<file path="src/rtl/cal_pkg.sv">
// Shared calibration-lane definitions: code width, sync preamble defaults and
// the serializer state type. The receive aligner relies on the same preamble.
package cal_pkg;

    localparam int unsigned CAL_CODE_W = 9;
    localparam int unsigned CAL_SYNC_LEN = 16;
    localparam logic [CAL_SYNC_LEN-1:0] CAL_SYNC_PATTERN = 16'hB8B8;

    typedef enum logic [1:0] {
        StIdle,
        StSync,
        StData
    } cal_state_e;

    // The bit counter must span both the preamble and one code word.
    function automatic int unsigned cal_cnt_w(input int unsigned sync_len);
        return $clog2((sync_len > CAL_CODE_W) ? sync_len : CAL_CODE_W);
    endfunction

endpackage

</file>
<file path="src/rtl/cal_code_serializer_9b.sv">
// Serializes 9-bit calibration code words MSB first onto a 1-bit lane, each
// burst led by a fixed sync preamble so the receiver can find word boundaries.
module cal_code_serializer_9b
    import cal_pkg::*;
#(
    parameter int unsigned          SYNC_LEN     = CAL_SYNC_LEN,
    parameter logic [SYNC_LEN-1:0]  SYNC_PATTERN = CAL_SYNC_PATTERN,
    parameter logic                 IDLE_LEVEL   = 1'b0
) (
    input  logic                  clk,
    input  logic                  rst,
    input  logic                  enable,
    input  logic [CAL_CODE_W-1:0] code_in,
    input  logic                  code_valid,
    input  logic                  code_last,
    output logic                  code_ready,
    output logic                  ser_out,
    output logic                  ser_valid,
    output logic                  sync_active,
    output logic                  busy,
    output logic                  underrun
);

    localparam int unsigned CNT_W = cal_cnt_w(SYNC_LEN);
    localparam int unsigned IDX_W = $clog2(SYNC_LEN);
    localparam logic [CNT_W-1:0] SYNC_LAST = CNT_W'(SYNC_LEN - 1);
    localparam logic [CNT_W-1:0] BIT_LAST  = CNT_W'(CAL_CODE_W - 1);

    cal_state_e            state_q, state_d;
    logic [CNT_W-1:0]      cnt_q, cnt_d;
    logic [CAL_CODE_W-1:0] shreg_q, shreg_d;
    logic                  last_flag_q, last_flag_d;
    logic                  ser_out_q, ser_out_d;
    logic                  ser_valid_q, ser_valid_d;
    logic                  sync_active_q, sync_active_d;
    logic                  busy_q, busy_d;
    logic                  underrun_q, underrun_d;
    logic [IDX_W-1:0]      sync_idx;

    // Preamble bit to present on the next cycle while in SYNC.
    assign sync_idx = IDX_W'(SYNC_LEN - 2) - IDX_W'(cnt_q);

    assign code_ready = ((state_q == StSync) && (cnt_q == SYNC_LAST)) ||
                        ((state_q == StData) && (cnt_q == BIT_LAST) && !last_flag_q && enable);

    always_comb begin
        state_d       = state_q;
        cnt_d         = cnt_q;
        shreg_d       = shreg_q;
        last_flag_d   = last_flag_q;
        ser_out_d     = ser_out_q;
        ser_valid_d   = ser_valid_q;
        sync_active_d = sync_active_q;
        underrun_d    = 1'b0;

        unique case (state_q)
            StIdle: begin
                if (enable && code_valid) begin
                    state_d       = StSync;
                    cnt_d         = '0;
                    ser_out_d     = SYNC_PATTERN[SYNC_LEN-1];
                    ser_valid_d   = 1'b1;
                    sync_active_d = 1'b1;
                end
            end
            StSync: begin
                if (cnt_q != SYNC_LAST) begin
                    cnt_d     = cnt_q + CNT_W'(1);
                    ser_out_d = SYNC_PATTERN[sync_idx];
                end
            end
            StData: begin
                if (cnt_q != BIT_LAST) begin
                    cnt_d     = cnt_q + CNT_W'(1);
                    shreg_d   = {shreg_q[CAL_CODE_W-2:0], 1'b0};
                    ser_out_d = shreg_q[CAL_CODE_W-2];
                end else if (!code_ready) begin
                    // Orderly end of burst: last word sent or enable withdrawn.
                    state_d       = StIdle;
                    cnt_d         = '0;
                    ser_out_d     = IDLE_LEVEL;
                    ser_valid_d   = 1'b0;
                    sync_active_d = 1'b0;
                end
            end
            default: begin
                state_d = StIdle;
            end
        endcase

        if (code_ready) begin
            if (code_valid) begin
                state_d       = StData;
                cnt_d         = '0;
                shreg_d       = code_in;
                last_flag_d   = code_last;
                ser_out_d     = code_in[CAL_CODE_W-1];
                ser_valid_d   = 1'b1;
                sync_active_d = 1'b0;
            end else begin
                state_d       = StIdle;
                cnt_d         = '0;
                ser_out_d     = IDLE_LEVEL;
                ser_valid_d   = 1'b0;
                sync_active_d = 1'b0;
                underrun_d    = 1'b1;
            end
        end

        busy_d = (state_d != StIdle);
    end

    always_ff @(posedge clk) begin
        if (rst) begin
            state_q       <= StIdle;
            cnt_q         <= '0;
            shreg_q       <= '0;
            last_flag_q   <= 1'b0;
            ser_out_q     <= IDLE_LEVEL;
            ser_valid_q   <= 1'b0;
            sync_active_q <= 1'b0;
            busy_q        <= 1'b0;
            underrun_q    <= 1'b0;
        end else begin
            state_q       <= state_d;
            cnt_q         <= cnt_d;
            shreg_q       <= shreg_d;
            last_flag_q   <= last_flag_d;
            ser_out_q     <= ser_out_d;
            ser_valid_q   <= ser_valid_d;
            sync_active_q <= sync_active_d;
            busy_q        <= busy_d;
            underrun_q    <= underrun_d;
        end
    end

    assign ser_out     = ser_out_q;
    assign ser_valid   = ser_valid_q;
    assign sync_active = sync_active_q;
    assign busy        = busy_q;
    assign underrun    = underrun_q;

endmodule
</file>
<file path="config.mk">
export PLATFORM = asap7
export DESIGN_NAME = cal_code_serializer_9b
export DESIGN_NICKNAME = d
export VERILOG_FILES = /design/src/rtl/cal_pkg.sv /design/src/rtl/cal_code_serializer_9b.sv
export SDC_FILE = /design/constraint.sdc
export NUM_CORES = 1
export LEC_CHECK = 0
export BUFFER_PORTS_ARGS = -buffer_cell BUFx3_ASAP7_75t_R
export CAP_MARGIN = 5
export CORE_MARGIN = 3
export CORE_UTILIZATION = 60
export CORNER = TC
export DETAILED_ROUTE_END_ITERATION = 10
export HOLD_SLACK_MARGIN = 8.0
export PLACE_DENSITY = 0.95
export SYNTH_ARGS = -nofsm -noshare
export SYNTH_HDL_FRONTEND = slang
export SYNTH_SLANG_ARGS = --single-unit
</file>
<file path="constraint.sdc">
# times in ps, capacitances in fF
create_clock -name clk -period 870 [get_ports clk]
set_clock_uncertainty 15 [all_clocks]
set_input_delay 217.5 -clock clk [delete_from_list [all_inputs] [get_ports clk]]
set_output_delay 217.5 -clock clk [all_outputs]
set_load 2 [all_outputs]
</file>
==> key figures, run 1 <==
Final layout
  • Share of cells above drive strength 1: 0.435
  • Area Growth Syn to Fin: 13.0%
  • Ant diodes: 0
  • Sequential cell area: ~6 µm²
  • Fill cells: 123
  • Nets: 162
  • Finished Layout Cells: between 150 and 200
  • Area of the multi-input gates: roughly 9.4 µm²

Pwr
  • P_leak: around 0.018 µW
  • Maximum vdd drop: roughly 0.0014 V
  • Pwr Density: 2550 nW/µm²

Drt
  • TritonRoute pass-1 iters: 2
  • DR iter-0 viols: 31
  • Post-Route WL: between 300 and 400 µm
  • DR WL/cell: between 1.5 and 2 µm
  • Total number of vias: between 1000 and 1500
  • DRC: 0
  • Number of vias per cell: 6.99
  • Count of antenna-violating nets left after detailed routing: 0

Place
  • Buffers on Ports: 19
  • HPWL Detailed: approximately 260 µm
  • GPL Wtd Cong: about 0.47
  • Pre-CTS setup slack: about 250 ps
  • Post-Place Cells: 179

Floorplan
  • Initial core utilization: 0.662
  • Die Ht: roughly 11 µm
  • I/O pins: 20
  • CORE AREA: between 20 and 30 µm²
  • Row Count: 18
  • Die area: between 100 and 150 µm²
  • Die width: 11.3 µm

GRT
  • Largest net degree at the start of global routing: 17
  • GRT Util Overall: 0.0317
  • First-pass GRT wire length: 536 µm
  • Vias in the first global route: 1204
  • GRT overflow: 0

Synthesis
  • Syn Area/Cell: 0.129 µm²
  • #FFs+latches synth: 20
  • Yosys Warn Count: 1
  • Syn Std Cell Area: approximately 17 µm²
  • Ys flop type: DFFHQNx1
  • Net count after synthesis: 145
  • Sequential share of the synthesized area: 0.346
  • Asr flop ratio synth: 0
  • Syn Inst Count: 131
  • Unique masters post-synth: 29

Clock network
  • CTS Buffer Depth: 2
  • Worst-skew pair later-pin latency: 48 ps
  • Total CTS buffers: 3
  • CTS tree: built
  • # hold bufs at CTS: 0
  • Post-CTS setup buffers: 0
  • Cts repair resizes: 0
  • Clk slew on worst S/H paths: about 37 ps
  • Clock tree sinks: 20
  • Root Buffer: BUFx2
  • H-tree lvl count: 1

Flow run
  • Number of max-cap violations: 0

STA
  • Hold Violations, Final: 0
  • Final worst setup slack: approximately 250 ps
  • Pins Over Slew Limit: 0
  • Final period utilization: 0.711
  • Setup TNS: 0 ps
  • Least-Margin Pin Slew: between 100 and 150 ps
  • Crit path time final: roughly 600 ps
  • Max-slew headroom: 0.633
  • FMAX: between 1500 and 2000 MHz
  • Hold Slack: approximately 45 ps
  • RSZ-0062 raised after global routing: no
  • Final Setup Violations: 0

Run status
  • Outcome: finished, final reports clean

Setup path
  • CP Buf/Inv Count: 3
  • CP dominant cell by count: BUFx3
  • Worst endpoint data arrival time: 386 ps
  • Delay of the slowest critical-path stage: approximately 57 ps
  • Critical Path RT: ~640 ps
  • CP max-delay cell: OAI21x1
  • Critical path class: primary input to output port
  • Max FO, Critical Path: 16
  • Crit path launch type: primary input
  • Largest delay share family, worst path: buffers and inverters
  • Worst Reg-to-Reg Cells: 5
  • Endpoint class of the critical path: output port
  • Cell count along the critical path: 5
  • Worst-path cell chain: BUFx3, INVx1, OR4x2, OAI21x1, BUFx3

Min path
  • Worst min-delay path category: register to register
  • Hold Crit Depth: 1
## routing by layer
| layer | global-route usage | up-vias | wire length [µm] |
|---|---|---|---|
| M6 | 0 | 0 | 0 |
| M3 | 0.0616 | 82 | 156 |
| M5 | 0.0119 | 0 | 15 |
| M4 | 0.0188 | 11 | 45 |
| M1 | - | 503 | - |
| M2 | 0.0623 | 684 | 112 |
| M7 | 0 | - | 0 |
## cell usage after synthesis, drive strengths merged (3+ instances only)
cell / number / area [µm²]
OA21: 15 / 1.53
AND3: 4 / 0.365
DFFHQN: 20 / 5.83
INV: 17 / 0.744
OR4: 3 / 0.335
AND2: 5 / 0.437
OAI21: 5 / 0.583
OA211: 5 / 0.583
AOI211: 7 / 1.22
AO21: 16 / 1.46
BUF: 7 / 0.816
NAND2: 6 / 0.525
OR3: 3 / 0.262
AND4: 9 / 1.02
AOI21: 3 / 0.350
## kinds of logic after synthesis
family | synth area share
AO/OA/AOI/OAI | 0.368
flip-flops | 0.346
AND/OR/NAND/NOR | 0.185
adder cells (fa/ha/maj) | 0.00779
buffers and inverters | 0.0926
## cell type report
class                   count  area share
multi-input cells          87       0.497
well taps                  36      0.0552
inverters                  17      0.0391
repair buffers             19      0.0874
clock buffers               3      0.0115
flip-flops and latches     20       0.307
clock inverters             1     0.00383
## where the power goes
part           leakage, µW  internal [µW]  switching (µW)
Sequential         0.00441           27.8           0.613
Clock             0.000281           4.07            8.95
Combinational       0.0135           3.65            3.50
## path summary, 6_finish.rpt
| kind | startpoint | endpoint | slack, ps |
|---|---|---|---|
| max | enable | code_ready | 252 |
| min | ser_valid | ser_valid | 45 |
| max reg2reg | cnt_q[0] | last_flag_q | 509 |
| min reg2reg | ser_valid | ser_valid | 45 |
## registers in the layout (all words and copies together), names as in the netlist
name,count
busy,1
cnt_q,4
last_flag_q,1
ser_out,1
ser_valid,1
shreg_q,8
state_q,2
sync_active,1
underrun,1
## cell usage in the layout (no fill, tap or decap), drive strengths merged, types with 3 or more instances in the layout
| master | n |
|---|---|
| AND2 | 5 |
| AND3 | 4 |
| AND4 | 9 |
| AO21 | 16 |
| AOI21 | 3 |
| AOI211 | 7 |
| BUF | 22 |
| DFFHQN | 20 |
| INV | 18 |
| NAND2 | 6 |
| OA21 | 15 |
| OA211 | 5 |
| OAI21 | 5 |
| OR3 | 3 |
| OR4 | 3 |
## metrics by stage
stage / utilization / cell area [µm²] / power (µW)
floorplan: - / 16.8 / 34.7
detailed placement: 0.736 / 18.7 / 36.8
global route: 0.747 / 19.0 / 49.7
CTS: 0.747 / 19.0 / 48.8
finish: 0.747 / 19.0 / 48.6
global placement: 0.736 / 18.7 / 36.7
Power figures use the tool's default switching activity.
==> inputs of run 2 (changes only) <==
CORE_UTILIZATION = 56   (was 60)
PLACE_DENSITY = 0.91   (was 0.95)
clock period = 605 ps   (was 870 ps; I/O delays follow)
==> run 2 against run 1 <==
Sequential power rose by 44%. Count of clock-buffer cells in the layout stayed put. Clock power up 46%. First-iteration DRC count increased by 77%. Wire length rose by 4.5%. Critical path depth is 1 lower. Final area increased by 0.77%. Setup slack lost 91 ps. Total power increased by 44%. Combinational power is 45% higher. Largest cell class unchanged.
==> key figures, run 2 (synthesis gave the netlist of run 1 again) <==
Final layout
  • Area Growth Syn to Fin: 13.9%
  • Commonest cells after routing, fill and taps aside: DFFHQNx1, BUFx3, INVx1, OA21x2, AO21x1
  • Top flop regs: shreg_q x8, cnt_q x4, state_q x2
  • Largest Register: shreg_q
  • Share of cells above drive strength 1: 0.439
  • Number of flip-flops in the largest register: 8
  • Ant diodes: 0
  • Fill cells: about 160
  • Finished Layout Cells: roughly 190
  • Nets: approximately 160

Drt
  • Number of vias per cell: around 6.7
  • Total number of vias: 1240
  • DRC: 0
  • Post-Route WL: 346 µm
  • DR iter-0 viols: 55
  • Count of antenna-violating nets left after detailed routing: 0
  • TritonRoute pass-1 iters: 2
  • DR WL/cell: approximately 1.9 µm

Place
  • HPWL Detailed: about 270 µm
  • Buffers on Ports: 19
  • GPL Wtd Cong: about 0.46
  • Post-Place Cells: between 150 and 200

Floorplan
  • Die Ht: around 11 µm
  • Initial core utilization: 0.602
  • Die area: 132 µm²
  • Die width: between 10 and 15 µm
  • CORE AREA: between 20 and 30 µm²
  • I/O pins: 20
  • Row Count: 19

Setup path
  • Endpoint class of the critical path: output port
  • Critical path class: register to output port
  • CP max-delay cell: DFFHQNx1
  • Worst-path cell chain: OR3x1, OR4x2, OAI21x1, BUFx3
  • Max FO, Critical Path: 8
  • Crit path launch type: register
  • CP Buf/Inv Count: 1
  • Largest delay share family, worst path: simple AND/OR/NAND/NOR gates
  • Critical Path RT: around 440 ps
  • Worst endpoint data arrival time: 278 ps
  • Delay of the slowest critical-path stage: 84 ps

GRT
  • GRT Util Overall: 0.0322
  • First-pass GRT wire length: approximately 570 µm
  • Largest net degree at the start of global routing: 17
  • GRT overflow: 0
  • Vias in the first global route: roughly 1200

Run status
  • Outcome: finished, final reports clean

Min path
  • Worst min-delay path category: register to register

Clock network
  • Total CTS buffers: 3
  • Root Buffer: BUFx2
  • Cts repair resizes: 0
  • H-tree lvl count: 1
  • CTS Buffer Depth: 2
  • Worst-skew pair later-pin latency: 48 ps
  • CTS tree: built
  • Clk slew on worst S/H paths: roughly 37 ps
  • # hold bufs at CTS: 0
  • Post-CTS setup buffers: 0
  • Clock tree sinks: 20

STA
  • FMAX: ~2300 MHz
  • Crit path time final: approximately 440 ps
  • Setup TNS: 0 ps
  • Final period utilization: 0.734
  • RSZ-0062 raised after global routing: no
  • Final Setup Violations: 0
  • Hold Violations, Final: 0
  • Max-slew headroom: 0.669
  • Pins Over Slew Limit: 0
  • Least-Margin Pin Slew: 106 ps

Flow run
  • Number of max-cap violations: 0

Pwr
  • Pwr Density: ~3700 nW/µm²
  • P_leak: between 0.015 and 0.02 µW
  • Maximum vdd drop: between 0.002 and 0.0025 V
==> run 2: path summary, 6_finish.rpt <==
kind	slack [ps]	from	depth (start not counted)	end
worst max-delay path	161	cnt_q[0]	4	code_ready
worst min-delay path	45	ser_valid	1	ser_valid
worst max register to register	263	cnt_q[0]	6	last_flag_q
worst min register to register	45	ser_valid	1	ser_valid
==> run 2: worst register-to-register path, stage by stage, from the launching register on <==
cell      delay, ps
DFFHQNx1         84
OR3x1            46
OR4x2            60
OAI21x1          15
BUFx3            37
NAND2x1          39
OA211x2          46
==> run 2: report_power, final <==
group / internal (µW) / switching (µW) / total (µW)
clock network: 5.85 / 13.1 / 19.0
registers: 39.9 / 0.869 / 40.8
logic: 5.24 / 5.11 / 10.4
total: 51.0 / 19.1 / 70.1
==> run 2: layout make-up <==
type	count	area, µm²	area share
clock inverter	1	0.0729	0.00380
clock buffer	3	0.219	0.0114
timing repair buffer	20	1.75	0.0913
tap	38	1.11	0.0578
multi-input combinational	87	9.45	0.493
inverter	17	0.744	0.0388
sequential	20	5.83	0.304
==> run 2: metal layers <==
layer	share of wire	up-vias	routed length (µm)	track usage
M7	0	-	0	0
M6	0	0	0	0
M5	0.046	0	16	0.0114
M4	0.12	17	41	0.0190
M3	0.47	69	162	0.0594
M2	0.36	649	126	0.0676
M1	-	505	-	-
==> run 2: per-stage QoR <==
stage / hold WS [ps] / power (µW) / util / setup WS, ps / cell area (µm²)
4_1_cts: 46.0 / 70.2 / 0.685 / 162 / 19.2
3_5_place_dp: 46.3 / 53.0 / 0.675 / 176 / 18.9
5_1_grt: 49.0 / 72.2 / 0.685 / 152 / 19.2
2_1_floorplan: 43.3 / 49.9 / - / 177 / 16.8
6_report: 45.2 / 70.1 / 0.685 / 161 / 19.2
3_3_place_gp: 46.2 / 52.8 / 0.675 / 177 / 18.9
==> inputs of run 3 (changes only) <==
CORE_UTILIZATION = 51   (was 56)
PLACE_DENSITY = 0.88   (was 0.91)
clock period = 370 ps   (was 605 ps; I/O delays follow)
==> run 3 against run 2 <==
Critical path depth is the same. Flip-flop and latch count is the same. Largest power group unchanged. Non-clock buffer count grew 7. Via count grew 4.3%. Sequential share of layout area shrank 0.95 points. Wire length grew 4.6%.
==> key figures, run 3 (synthesis gave the netlist of run 1 again) <==
Floorplan
  • Die Ht: around 12 µm
  • CORE AREA: between 30 and 40 µm²
  • Row Count: 20
  • Die area: between 100 and 150 µm²
  • Die width: 11.7 µm
  • I/O pins: 20
  • Initial core utilization: 0.550

Setup path
  • Critical Path RT: about 260 ps
  • Endpoint class of the critical path: output port
  • Max FO, Critical Path: 5
  • Critical path class: register to output port
  • Crit path launch type: register
  • Worst endpoint data arrival time: 253 ps

Final layout
  • Nets: 170
  • Top flop regs: shreg_q x8, cnt_q x4, state_q x2
  • Share of cells above drive strength 1: 0.484
  • Number of flip-flops in the largest register: 8
  • Area of the multi-input gates: approximately 9.5 µm²
  • Largest Register: shreg_q
  • Fill cells: ~150
  • Sequential cell area: roughly 6 µm²
  • Final Cell Area: 19.9 µm²
  • Commonest cells after routing, fill and taps aside: BUFx3, DFFHQNx1, INVx1, OA21x2, AO21x1
  • Most common cell after layout, fill and taps aside: BUFx3
  • Ant diodes: 0
  • Area Growth Syn to Fin: 18.1%
  • Final Util: 0.650

Min path
  • Worst min-delay path category: register to register

Pwr
  • Post-layout power: about 120 µW
  • P_leak: approximately 0.020 µW
  • Pwr Density: approximately 5800 nW/µm²
  • Clock group share of total power: 0.266
  • Net Sw Frac: 0.270
  • Maximum vdd drop: about 0.0041 V
  • Comb pwr share: 0.157
  • NetSw: around 31 µW
  • Power Internal: approximately 84 µW
  • Share of power burned in registers: 0.577

Place
  • GPL Wtd Cong: ~0.45
  • HPWL Detailed: between 200 and 300 µm
  • Pre-CTS setup slack: 52.3 ps
  • Buffers on Ports: 19
  • DP Area: around 19 µm²

Drt
  • DR WL/cell: between 1.5 and 2 µm
  • M3 WL: 168 µm
  • WL M4: around 46 µm
  • Post-Route WL: ~360 µm
  • Number of vias per cell: between 6 and 7
  • Count of antenna-violating nets left after detailed routing: 0
  • WL M2: roughly 130 µm
  • DRC: 0
  • DR iter-0 viols: 3
  • TritonRoute pass-1 iters: 2
  • Total number of vias: around 1300

STA
  • Crit path time final: approximately 360 ps
  • Max-slew headroom: 0.760
  • Setup TNS: 0 ps
  • FMAX: roughly 2800 MHz
  • Pins Over Slew Limit: 0
  • Final worst setup slack: roughly 9.4 ps
  • Final Setup Violations: 0
  • Least-Margin Pin Slew: between 70 and 80 ps
  • Hold Violations, Final: 0
  • RSZ-0062 raised after global routing: no
  • Final period utilization: 0.975

GRT
  • First-pass GRT wire length: about 560 µm
  • Vias in the first global route: 1172
  • GRT Util Overall: 0.0304
  • Largest net degree at the start of global routing: 16
  • GRT overflow: 0

Run status
  • Outcome: finished, final reports clean

Clock network
  • Clock tree sinks: 20
  • Root Buffer: BUFx2
  • CTS Buffer Depth: 2
  • Worst-skew pair later-pin latency: around 48 ps
  • # hold bufs at CTS: 0
  • Clk slew on worst S/H paths: 37 ps
  • CTS tree: built
  • H-tree lvl count: 1
  • Total CTS buffers: 3

Flow run
  • Number of max-cap violations: 0
## run 3: layer usage
metal	vias to the layer above	track usage	part of all wire
M7	-	0	0
M6	0	0	0
M5	0	0.0105	0.044
M4	11	0.0176	0.13
M3	81	0.0571	0.46
M2	682	0.0638	0.36
M1	519	-	-
## run 3: final timing paths
check	to	startpoint	slack (ps)	cells past startpoint
hold / removal	ser_valid	ser_valid	48	1
hold reg to reg	ser_valid	ser_valid	48	1
setup / recovery	code_ready	cnt_q[1]	9	4
setup reg to reg	last_flag_q	cnt_q[1]	55	6
## run 3: final cells by class
class | instances | area share
multi-input combinational | 87 | 0.476
clock inverter | 1 | 0.00367
inverter | 17 | 0.0374
clock buffer | 3 | 0.0110
sequential | 20 | 0.295
tap | 40 | 0.0587
timing repair buffer | 27 | 0.119
## run 3: critical path: stages, from the launching register on
cell,delay (ps)
DFFHQNx1,68
OR3x1,40
OR4x2,58
OAI21x1,15
BUFx3,23
## run 3: per-stage QoR
step / instances / hold WS, ps
after floorplan: 131 / 43.3
after global placement: 186 / 48.9
after detailed placement: 186 / 50.3
after CTS: 191 / 47.7
after global routing: 195 / 48.2
final: 195 / 48.0
## run 3: what timing repair did
action | in CTS | in global routing
setup buffers | 1 | 4
cloned | 0 | 0
resized for setup | 0 | 3
pin swaps | 0 | 2
endpoints found under the setup margin | 1 | 1
## run 3: power by group through the flow
stage               registers, µW  logic, µW  clock network [µW]
floorplan                    68.7       12.9                   0
global placement             69.2       17.6                   0
detailed placement           69.3       17.9                   0
CTS                          66.3       18.0                31.3
global route                 66.5       18.9                33.1
finish                       66.4       18.0                30.6
